### src/rtl/serial_add_ctrl.sv
// Bit-serial adder sequencer: one full-adder cell, W RUN cycles per operation.
// Optional subtract mode is compiled in with `define SERIAL_SUB_EN.
module serial_add_ctrl #(
    parameter int W = 8
) (
    input  logic         clk,
    input  logic         rst_n,
    input  logic         start_valid,
    output logic         start_ready,
    input  logic [W-1:0] a,
    input  logic [W-1:0] b,
    input  logic         cin,
`ifdef SERIAL_SUB_EN
    input  logic         sub,
`endif
    output logic         res_valid,
    input  logic         res_ready,
    output logic [W-1:0] sum,
    output logic         cout,
    output logic         busy
);

    localparam int CW = $clog2(W) + 1;

    typedef enum logic [1:0] {
        IDLE = 2'd0,
        RUN  = 2'd1,
        DONE = 2'd2
    } state_t;

    state_t state_q;
    state_t state_d;

    logic [W-1:0]  opa_q;
    logic [W-1:0]  opb_q;
    logic [W-1:0]  sum_q;
    logic [W-1:0]  sum_sh;
    logic [W-1:0]  opb_ld;
    logic [CW-1:0] cnt_q;
    logic          carry_q;
    logic          carry_ld;
    logic          accept;
    logic          last_bit;
    logic          fa_s;
    logic          fa_co;

    assign accept   = start_valid & start_ready;
    assign last_bit = (cnt_q == CW'(W - 1));

    // the single full-adder cell
    assign fa_s  = opa_q[0] ^ opb_q[0] ^ carry_q;
    assign fa_co = (opa_q[0] & opb_q[0]) |
                   (carry_q & (opa_q[0] ^ opb_q[0]));

`ifdef SERIAL_SUB_EN
    // a - b computed as a + ~b + 1
    assign opb_ld   = sub ? ~b : b;
    assign carry_ld = sub | cin;
`else
    assign opb_ld   = b;
    assign carry_ld = cin;
`endif

    always_comb begin
        sum_sh        = sum_q >> 1;
        sum_sh[W-1]   = fa_s;
    end

    always_ff @(posedge clk or negedge rst_n) begin
        if (!rst_n) begin
            state_q <= IDLE;
        end else begin
            state_q <= state_d;
        end
    end

    always_comb begin
        state_d = state_q;
        unique case (state_q)
            IDLE:    if (accept)    state_d = RUN;
            RUN:     if (last_bit)  state_d = DONE;
            DONE:    if (res_ready) state_d = IDLE;
            default:                state_d = IDLE;
        endcase
    end

    always_comb begin
        start_ready = (state_q == IDLE);
        res_valid   = (state_q == DONE);
        busy        = (state_q == RUN) || (state_q == DONE);
        sum         = sum_q;
        cout        = (state_q == DONE) & carry_q;
    end

    always_ff @(posedge clk or negedge rst_n) begin
        if (!rst_n) begin
            opa_q   <= '0;
            opb_q   <= '0;
            sum_q   <= '0;
            carry_q <= 1'b0;
            cnt_q   <= '0;
        end else if (accept) begin
            opa_q   <= a;
            opb_q   <= opb_ld;
            carry_q <= carry_ld;
            cnt_q   <= '0;
        end else if (state_q == RUN) begin
            opa_q   <= opa_q >> 1;
            opb_q   <= opb_q >> 1;
            sum_q   <= sum_sh;
            carry_q <= fa_co;
            cnt_q   <= cnt_q + 1'b1;
        end
    end

endmodule
### config.mk
export PLATFORM = ihp-sg13g2
export DESIGN_NAME = serial_add_ctrl
export DESIGN_NICKNAME = d
export VERILOG_FILES = /design/src/rtl/serial_add_ctrl.sv
export SDC_FILE = /design/constraint.sdc
export NUM_CORES = 1
export LEC_CHECK = 0
export ABC_AREA = 0
export BUFFER_PORTS_ARGS = -buffer_cell sg13g2_buf_2
export CAP_MARGIN = 20
export CORE_MARGIN = 24
export CORE_UTILIZATION = 40
export CTS_CLUSTER_SIZE = 5
export DETAILED_ROUTE_END_ITERATION = 8
export SYNTH_ARGS = -nofsm -noshare
export SYNTH_HDL_FRONTEND = slang
export SYNTH_SLANG_ARGS = --single-unit
### constraint.sdc
create_clock -name clk -period 2.1 [get_ports clk]
set_clock_uncertainty 0.2 [all_clocks]
set_input_delay 0 -clock clk [delete_from_list [all_inputs] [get_ports clk]]
set_output_delay 0 -clock clk [all_outputs]
set_load 0.01 [all_outputs]
### ihp-sg13g2_excerpts/config.mk
# Some lines of ihp-sg13g2/config.mk
# A value set with ?= is a default, which the design's own settings replace.
export DONT_USE_CELLS += \
sg13g2_lgcp_1 \
sg13g2_sighold \
sg13g2_slgcp_1 \
sg13g2_dfrbp_2
export IO_PLACER_V ?= Metal2
export IO_PLACER_H ?= Metal3
export MIN_ROUTING_LAYER    ?= Metal2
export MAX_ROUTING_LAYER    ?= Metal5
### ihp-sg13g2_excerpts/tech.lef
# Some lines of ihp-sg13g2/lef/sg13g2_tech.lef
LAYER Metal1
  TYPE ROUTING ;
  DIRECTION HORIZONTAL ;
  PITCH 0.42 ;
  WIDTH 0.16 ;
END Metal1
LAYER Metal2
  TYPE ROUTING ;
  DIRECTION VERTICAL ;
  PITCH 0.48 ;
  WIDTH 0.20 ;
END Metal2
LAYER Metal3
  TYPE ROUTING ;
  DIRECTION HORIZONTAL ;
  PITCH 0.42 ;
  WIDTH 0.20 ;
END Metal3
LAYER Metal4
  TYPE ROUTING ;
  DIRECTION VERTICAL ;
  PITCH 0.48 ;
  WIDTH 0.20 ;
END Metal4
LAYER Metal5
  TYPE ROUTING ;
  DIRECTION HORIZONTAL ;
  PITCH 0.42 ;
  WIDTH 0.20 ;
END Metal5
# Some lines of ihp-sg13g2/lef/sg13g2_stdcell.lef
SITE CoreSite
  CLASS CORE ;
  SIZE 0.48 BY 3.78 ;
END CoreSite
### ihp-sg13g2_excerpts/setRC.tcl
# Some lines of ihp-sg13g2/setRC.tcl
# kohm/um and pF/um, for estimates until the routed wires are extracted.
set_layer_rc -layer Metal2 -resistance 2.53519E-03 -capacitance 1.69121E-04
set_layer_rc -layer Metal3 -resistance 1.54329E-03 -capacitance 1.82832E-04
set_layer_rc -layer Metal4 -resistance 6.31424E-04 -capacitance 1.66454E-04
set_layer_rc -layer Metal5 -resistance 6.84051E-04 -capacitance 8.57431E-05
set_wire_rc -signal -resistance 2.07259E-03 -capacitance 1.73072E-04
set_wire_rc -clock -resistance 2.48603E-03 -capacitance 1.44812E-04
### ihp-sg13g2_excerpts/cells.lib
/* An excerpt, not the whole library; the values are those that the flow read. It holds, for a
   selection of cell families, the type with the most instances after synthesis. It also covers part
   of the worst setup path after layout. Some of that path's arcs have their delay table, with only
   the index points near the path's slews and loads. Of an arc's conditions, only those that set its
   delay on the path are kept. Further tables are examples, with their first few index points only.
   Other cells, attributes and tables are omitted. */
/* ihp-sg13g2/lib/sg13g2_stdcell_typ_1p20V_25C.lib */
library (sg13g2_stdcell_typ_1p20V_25C) {
  delay_model : table_lookup;
  capacitive_load_unit (1,pf);
  leakage_power_unit : "1pW";
  time_unit : "1ns";
  voltage_unit : "1V";
  nom_temperature : 25;
  nom_voltage : 1.2;
  operating_conditions (sg13g2_stdcell_typ_1p20V_25C) {
    process : 1;
    temperature : 25;
    voltage : 1.2;
  }
  lu_table_template (TIMING_DELAY_7x7ds1) {
    variable_1 : input_net_transition;
    variable_2 : total_output_net_capacitance;
  }
  power_lut_template (passive_POWER_7x1ds1) {
    variable_1 : input_transition_time;
  }
  cell (sg13g2_a22oi_1) {
    area : 10.8486;
    cell_leakage_power : 138.865;
    pin (Y) {
      direction : "output";
      function : "!((A1*A2)+(B1*B2))";
      max_capacitance : 0.3;
    }
    pin (A1) {
      direction : "input";
      capacitance : 0.00310361;
    }
    pin (A2) {
      direction : "input";
      capacitance : 0.00309569;
    }
    pin (B1) {
      direction : "input";
      capacitance : 0.00303787;
    }
    pin (B2) {
      direction : "input";
      capacitance : 0.00301539;
    }
  }
  cell (sg13g2_dfrbpq_1) {
    area : 48.9888;
    cell_leakage_power : 510.516;
    pin (Q) {
      direction : "output";
      function : "IQ";
      max_capacitance : 0.3;
    }
    pin (CLK) {
      direction : "input";
      capacitance : 0.00276968;
      internal_power () {
        rise_power (passive_POWER_7x1ds1) {
          index_1 ("0.0186, 0.0966");
          values ( \
            "0.0110468, 0.0106605" \
          );
        }
      }
    }
    pin (D) {
      direction : "input";
      capacitance : 0.00141962;
    }
    pin (RESET_B) {
      direction : "input";
      capacitance : 0.00508666;
    }
    ff (IQ,IQN) {
      clear : "RESET_B'";
      clocked_on : "CLK";
      next_state : "D";
    }
  }
  cell (sg13g2_dlygate4sd3_1) {
    area : 16.3296;
    pin (X) {
      direction : "output";
      function : "A";
      max_capacitance : 0.3;
      timing () {
        related_pin : "A";
        timing_sense : positive_unate;
        timing_type : combinational;
        cell_rise (TIMING_DELAY_7x7ds1) {
          index_1 ("0.0186, 0.0966, 0.174");
          index_2 ("0.001, 0.0234, 0.039");
          values ( \
            "0.345051, 0.422955, 0.467798", \
            "0.385669, 0.463611, 0.508373", \
            "0.415674, 0.493533, 0.53849" \
          );
        }
      }
    }
    pin (A) {
      direction : "input";
      capacitance : 0.00150175;
    }
  }
  cell (sg13g2_nand2_1) {
    area : 7.2576;
    cell_leakage_power : 81.2456;
    pin (Y) {
      direction : "output";
      function : "!(A*B)";
      max_capacitance : 0.3;
      timing () {
        related_pin : "B";
        timing_sense : negative_unate;
        timing_type : combinational;
        cell_fall (TIMING_DELAY_7x7ds1) {
          index_1 ("0.0966, 0.174");
          index_2 ("0.001, 0.0234");
          values ( \
            "0.0596944, 0.16506", \
            "0.0739712, 0.196359" \
          );
        }
      }
    }
    pin (A) {
      direction : "input";
      capacitance : 0.00288593;
    }
    pin (B) {
      direction : "input";
      capacitance : 0.00297812;
    }
  }
  cell (sg13g2_nor2b_2) {
    area : 12.7008;
    pin (Y) {
      direction : "output";
      function : "!(A+!B_N)";
      max_capacitance : 0.6;
      timing () {
        related_pin : "B_N";
        timing_sense : positive_unate;
        timing_type : combinational;
        cell_rise (TIMING_DELAY_7x7ds1) {
          index_1 ("0.0186, 0.0966, 0.174");
          index_2 ("0.001, 0.0468");
          values ( \
            "0.0785573, 0.213982", \
            "0.116584, 0.252127", \
            "0.14183, 0.278166" \
          );
        }
      }
    }
    pin (A) {
      direction : "input";
      capacitance : 0.00567165;
    }
    pin (B_N) {
      direction : "input";
      capacitance : 0.00268047;
    }
  }
  cell (sg13g2_o21ai_1) {
    area : 9.072;
    cell_leakage_power : 126.64;
    pin (Y) {
      direction : "output";
      function : "!((A1+A2)*B1)";
      max_capacitance : 0.3;
      timing () {
        related_pin : "B1";
        timing_sense : negative_unate;
        timing_type : combinational;
        when : "(!A1 * A2)";
        cell_rise (TIMING_DELAY_7x7ds1) {
          index_1 ("0.0186, 0.0966");
          index_2 ("0.001, 0.0234");
          values ( \
            "0.0262113, 0.103863", \
            "0.049992, 0.147256" \
          );
        }
      }
    }
    pin (A1) {
      direction : "input";
      capacitance : 0.00337155;
    }
    pin (A2) {
      direction : "input";
      capacitance : 0.0033406;
    }
    pin (B1) {
      direction : "input";
      capacitance : 0.00320963;
    }
  }
}
=== Cells and area after synthesis, for the excerpt's cell types ===
{| class="wikitable"
|+ Cells by type
! cell !! count !! area (um^2)
|-
| dfrbpq_1 || 31 || 1,518.7
|-
| o21ai_1 || 25 || 226.8
|-
| nand2_1 || 20 || 145.2
|-
| a22oi_1 || 16 || 173.6
|-
| nor2b_2 || 3 || 38.1
|-
| types not in the excerpt (15) || 38 || 435.5
|-
| total || 133 || 2,537.7
|}

=== Cell delays on the worst setup path of the routed design ===
With extracted wires. A load is pins plus wire; the timer also models wire resistance, so a delay can differ from the table's value at that load.

* Path type: input-to-reg
* Input arrival: 0.0000 ns

{| class="wikitable"
|+ Arcs
! cell !! pins !! transitions !! wire delay to the input (ns) !! input transition (ns) !! fanout !! load capacitance (pF) !! arc delay (ns) !! output arrival (ns)
|-
| dlygate4sd3_1 || A to X || rise to rise || 0.0001 || 0.0002 || 1 || 0.0058 || 0.3521 || 0.3522
|-
| buf_2 || A to X || rise to rise || 0.0001 || 0.0442 || 3 || 0.0154 || 0.0904 || 0.4427
|-
| nor2b_2 || B_N to Y || rise to rise || 0.0002 || 0.0423 || 3 || 0.0115 || 0.1212 || 0.5641
|-
| nor2b_2 || B_N to Y || rise to rise || 0.0000 || 0.0766 || 5 || 0.0257 || 0.1796 || 0.7438
|-
| nand2_1 || B to Y || rise to fall || 0.0004 || 0.1310 || 1 || 0.0026 || 0.0741 || 0.8184
|-
| dlygate4sd3_1 || A to X || fall to fall || 0.0000 || 0.0401 || 1 || 0.0040 || 0.3814 || 1.1998
|-
| o21ai_1 || B1 to Y || fall to rise || 0.0000 || 0.0398 || 1 || 0.0038 || 0.0431 || 1.2429
|-
| dlygate4sd3_1 || A to X || rise to rise || 0.0000 || 0.0766 || 1 || 0.0032 || 0.3828 || 1.6257
|}

* Data arrival time: 1.6257 ns
* Required time: 2.0033 ns
* Path slack: 0.3776 ns

==> flow_summary_export.csv <==
group,metric,value,unit
status,status,"finished clean",
final_layout,multiInputGateArea,896,um2
pwr,p_leak,182,nW
clock_network,clkTransAtPathRegs,0.04,ns
final_layout,area_growth,34.5,%
synthesis,synth.avg_cell_area,19.1,um2
route,drtAntennaViolNets,0,
floorplanning,initial_core_util,42.4,%
final_layout,drive_above_1_share,21.7,%
route,vias_per_cell,5.78,
critical_path,startpoint,"start_valid",
critical_path,crit_path_max_fanout,5,
critical_path,timing.rr.start,"state_q[1]",
clock_network,clock_sinks,31,
synthesis,ys_seq_area_share,59.8,%
placement,place_inst,169,
synthesis,synth_warnings,1,
final_layout,antennaDiodeCount,0,
critical_path,critPathArrivalTime,1.63,ns
pwr,power.density,625,mW/mm2
timing,drv_fanout,0,
synthesis,ys_ff_latch,31,
final_layout,final_cells,207,
synthesis,syn_nets,154,
clock_network,cts_resized,0,
grt,grt_first_pass_wirelength,8.35,mm
grt,grt_overflow,0,
final_layout,fin_nets,229,
route,drc_errors,0,
clock_network,ctsHtreeMaxLevel,3,
critical_path,crit_chain,"dlygate4sd3_1 -> buf_2 -> nor2b_2 -> nor2b_2 -> nand2_1 -> dlygate4sd3_1 -> o21ai_1 -> dlygate4sd3_1",
final_layout,regArea,0.00152,mm2
timing,tns,0,ns
clock_network,root_buffer,"buf_4",
critical_path,crit_type,"input port to register",
floorplanning,fp.dieW,128,um
critical_path,required,2.00,ns
clock_network,insertion_delay,0.22,ns
route,route.metal4.wl,93,um
synthesis,synthDistinctLibCells,20,
floorplanning,taps,0,
timing,finalHoldViolCount,0,
timing,setup_violations,0,
floorplanning,core_area,0.00599,mm2
final_layout,n_fill_cell,340,
route,first_iter_violations,36,
synthesis,syn_inst,133,
timing,final_max_slew_viol_count,0,
timing,tightest_slew,0.266,ns
pwr,peakVddDrop,7.17,mV
timing,rsz0062_at_grt,"false",
route,dr.pass1.iters,4,
flow_run,maxCapViolations,0,
floorplanning,ios,33,
hold_path,min_from,"res_ready",
critical_path,cpMaxStageDelayCell,"dlygate4sd3_1",
grt,antenna_found_initial,0,
route,wl_metal2,2.70,mm
grt,grtUsageTotal,4.79,%
critical_path,cpMostUsedCell,"dlygate4sd3_1",
floorplanning,rows,20,
timing,fmax,581,MHz
route,wl_metal3,2.45,mm
synthesis,synth_area,0.00254,mm2
timing,relSlewSlack,89.4,%
route,post_drt_wl_per_cell,25.3,um
route,routed_wl,5.24,mm
placement,port_buffers,32,
floorplanning,die_h,128,um
clock_network,cts_made_buffers,9,
hold_path,hold_class,"input port to register",
critical_path,endpoint_kind,"register",
grt,grt_pass1_vias,1283,
critical_path,crit_path_max_incr_delay,0.38,ns
floorplanning,die_area,0.0163,mm2
clock_network,cts_buffer_depth,2,
timing,timing.final.crit_period,1.72,ns
clock_network,cts_tree,"built",
critical_path,worst_setup_path_start_kind,"input port",
placement,gp_congestion,0.541,
route,vias,1197,
timing,fin_crit_sh,82.0,%
grt,grt_start_max_net_pins,9,
placement,dp_hpwl,3.78,mm
==> what timing repair did <==
action                                  CTS  global route
endpoints found under the setup margin    0             0
hold buffers                             28             0
setup buffers                             0             0
endpoints found under the hold margin    30             0
==> flip-flops by register name, summed over array words and instances, names as in the netlist <==
signal	count
opa_q	8
carry_q	1
opb_q	8
sum	8
cnt_q	4
state_q	2
==> cells by family after synthesis <==
logic type | count (synthesis) | synth area share, %
simple gates | 32 | 10.4
compound gates | 47 | 18.1
flops | 31 | 59.8
buf+inv | 13 | 4.86
xor+xnor | 2 | 1.14
mux | 8 | 5.72
==> placed cells by master, fill, tap and decap left out <==
| cell | instances |
|---|---|
| xor2_1 | 1 |
| nand2b_2 | 1 |
| mux2_1 | 8 |
| xnor2_1 | 1 |
| nand2_1 | 20 |
| nor2b_2 | 3 |
| buf_2 | 32 |
| buf_1 | 12 |
| a21oi_1 | 5 |
| nand2b_1 | 1 |
| nand3_1 | 2 |
| buf_4 | 9 |
| a21o_1 | 1 |
| o21ai_1 | 25 |
| nor2_1 | 4 |
| inv_1 | 6 |
| dlygate4sd3_1 | 28 |
| a22oi_1 | 16 |
| dfrbpq_1 | 31 |
| and2_1 | 1 |
==> per-stage QoR <==
step                      total power, mW  area (um2)  hold slack [ns]  utilization (%)  worst slack (ns)
after global placement               1.76        2820          -0.0507             47.1             0.758
after CTS                            2.14        3410           0.0861             57.0             0.404
after floorplan                      1.62        2540           -0.118                -              1.13
after global routing                 2.26        3410           0.0852             57.0             0.320
final                                2.13        3410           0.0898             57.0             0.378
after detailed placement             1.79        2820          -0.0368             47.1             0.719
==> worst max-delay path, delay by kind of cell <==
kind / cells / cell delay [ns]
AND/OR/NAND/NOR: 3 / 0.37
buffers and inverters: 4 / 1.20
AO/OA/AOI/OAI: 1 / 0.04
==> Yosys cell counts, drive strengths merged <==
| cell | number | area [um2] |
|---|---|---|
| dfrbpq | 31 | 1520 |
| o21ai | 25 | 227 |
| nand2 | 20 | 145 |
| a22oi | 16 | 174 |
| buf | 8 | 96.2 |
| mux2 | 8 | 145 |
| a21oi | 5 | 45.4 |
| inv | 5 | 27.2 |
| nor2 | 4 | 29.0 |
| nor2b | 3 | 38.1 |
| nand2b | 2 | 23.6 |
| nand3 | 2 | 18.1 |
| a21o | 1 | 12.7 |
| and2 | 1 | 9.07 |
| xnor2 | 1 | 14.5 |
| xor2 | 1 | 14.5 |
==> power by group <==
group	internal, mW	switching (mW)
Sequential	1.13	0.115
Combinational	0.313	0.284
Clock	0.158	0.136
Total	1.60	0.535
==> area by class of cell <==
cell class                      instances  area share [%]
Clock inverter                          1           0.159
Inverter                                5           0.797
Sequential cell                        31            44.5
Timing Repair Buffer                   72            24.5
Clock buffer                            9            3.83
Multi-Input combinational cell         89            26.3
==> metal layers <==
layer	GRT usage, %	share of wire, %
Metal3	7.74	47
Metal2	11.9	52
Metal4	0	1.8
Metal5	0	0
==> path summary, 6_finish.rpt <==
path / end / slack (ns) / cells after the start
worst max-delay path: opb_q[7] / 0.38 / 8
worst min-delay path: state_q[1] / 0.09 / 3
worst max register to register: opb_q[7] / 0.40 / 6
worst min register to register: opb_q[5] / 0.09 / 2
max in group asynchronous: sum[7] / 1.03 / 4
min in group asynchronous: opb_q[4] / 0.12 / 2
Note: power is estimated with default switching activity, not from simulation.
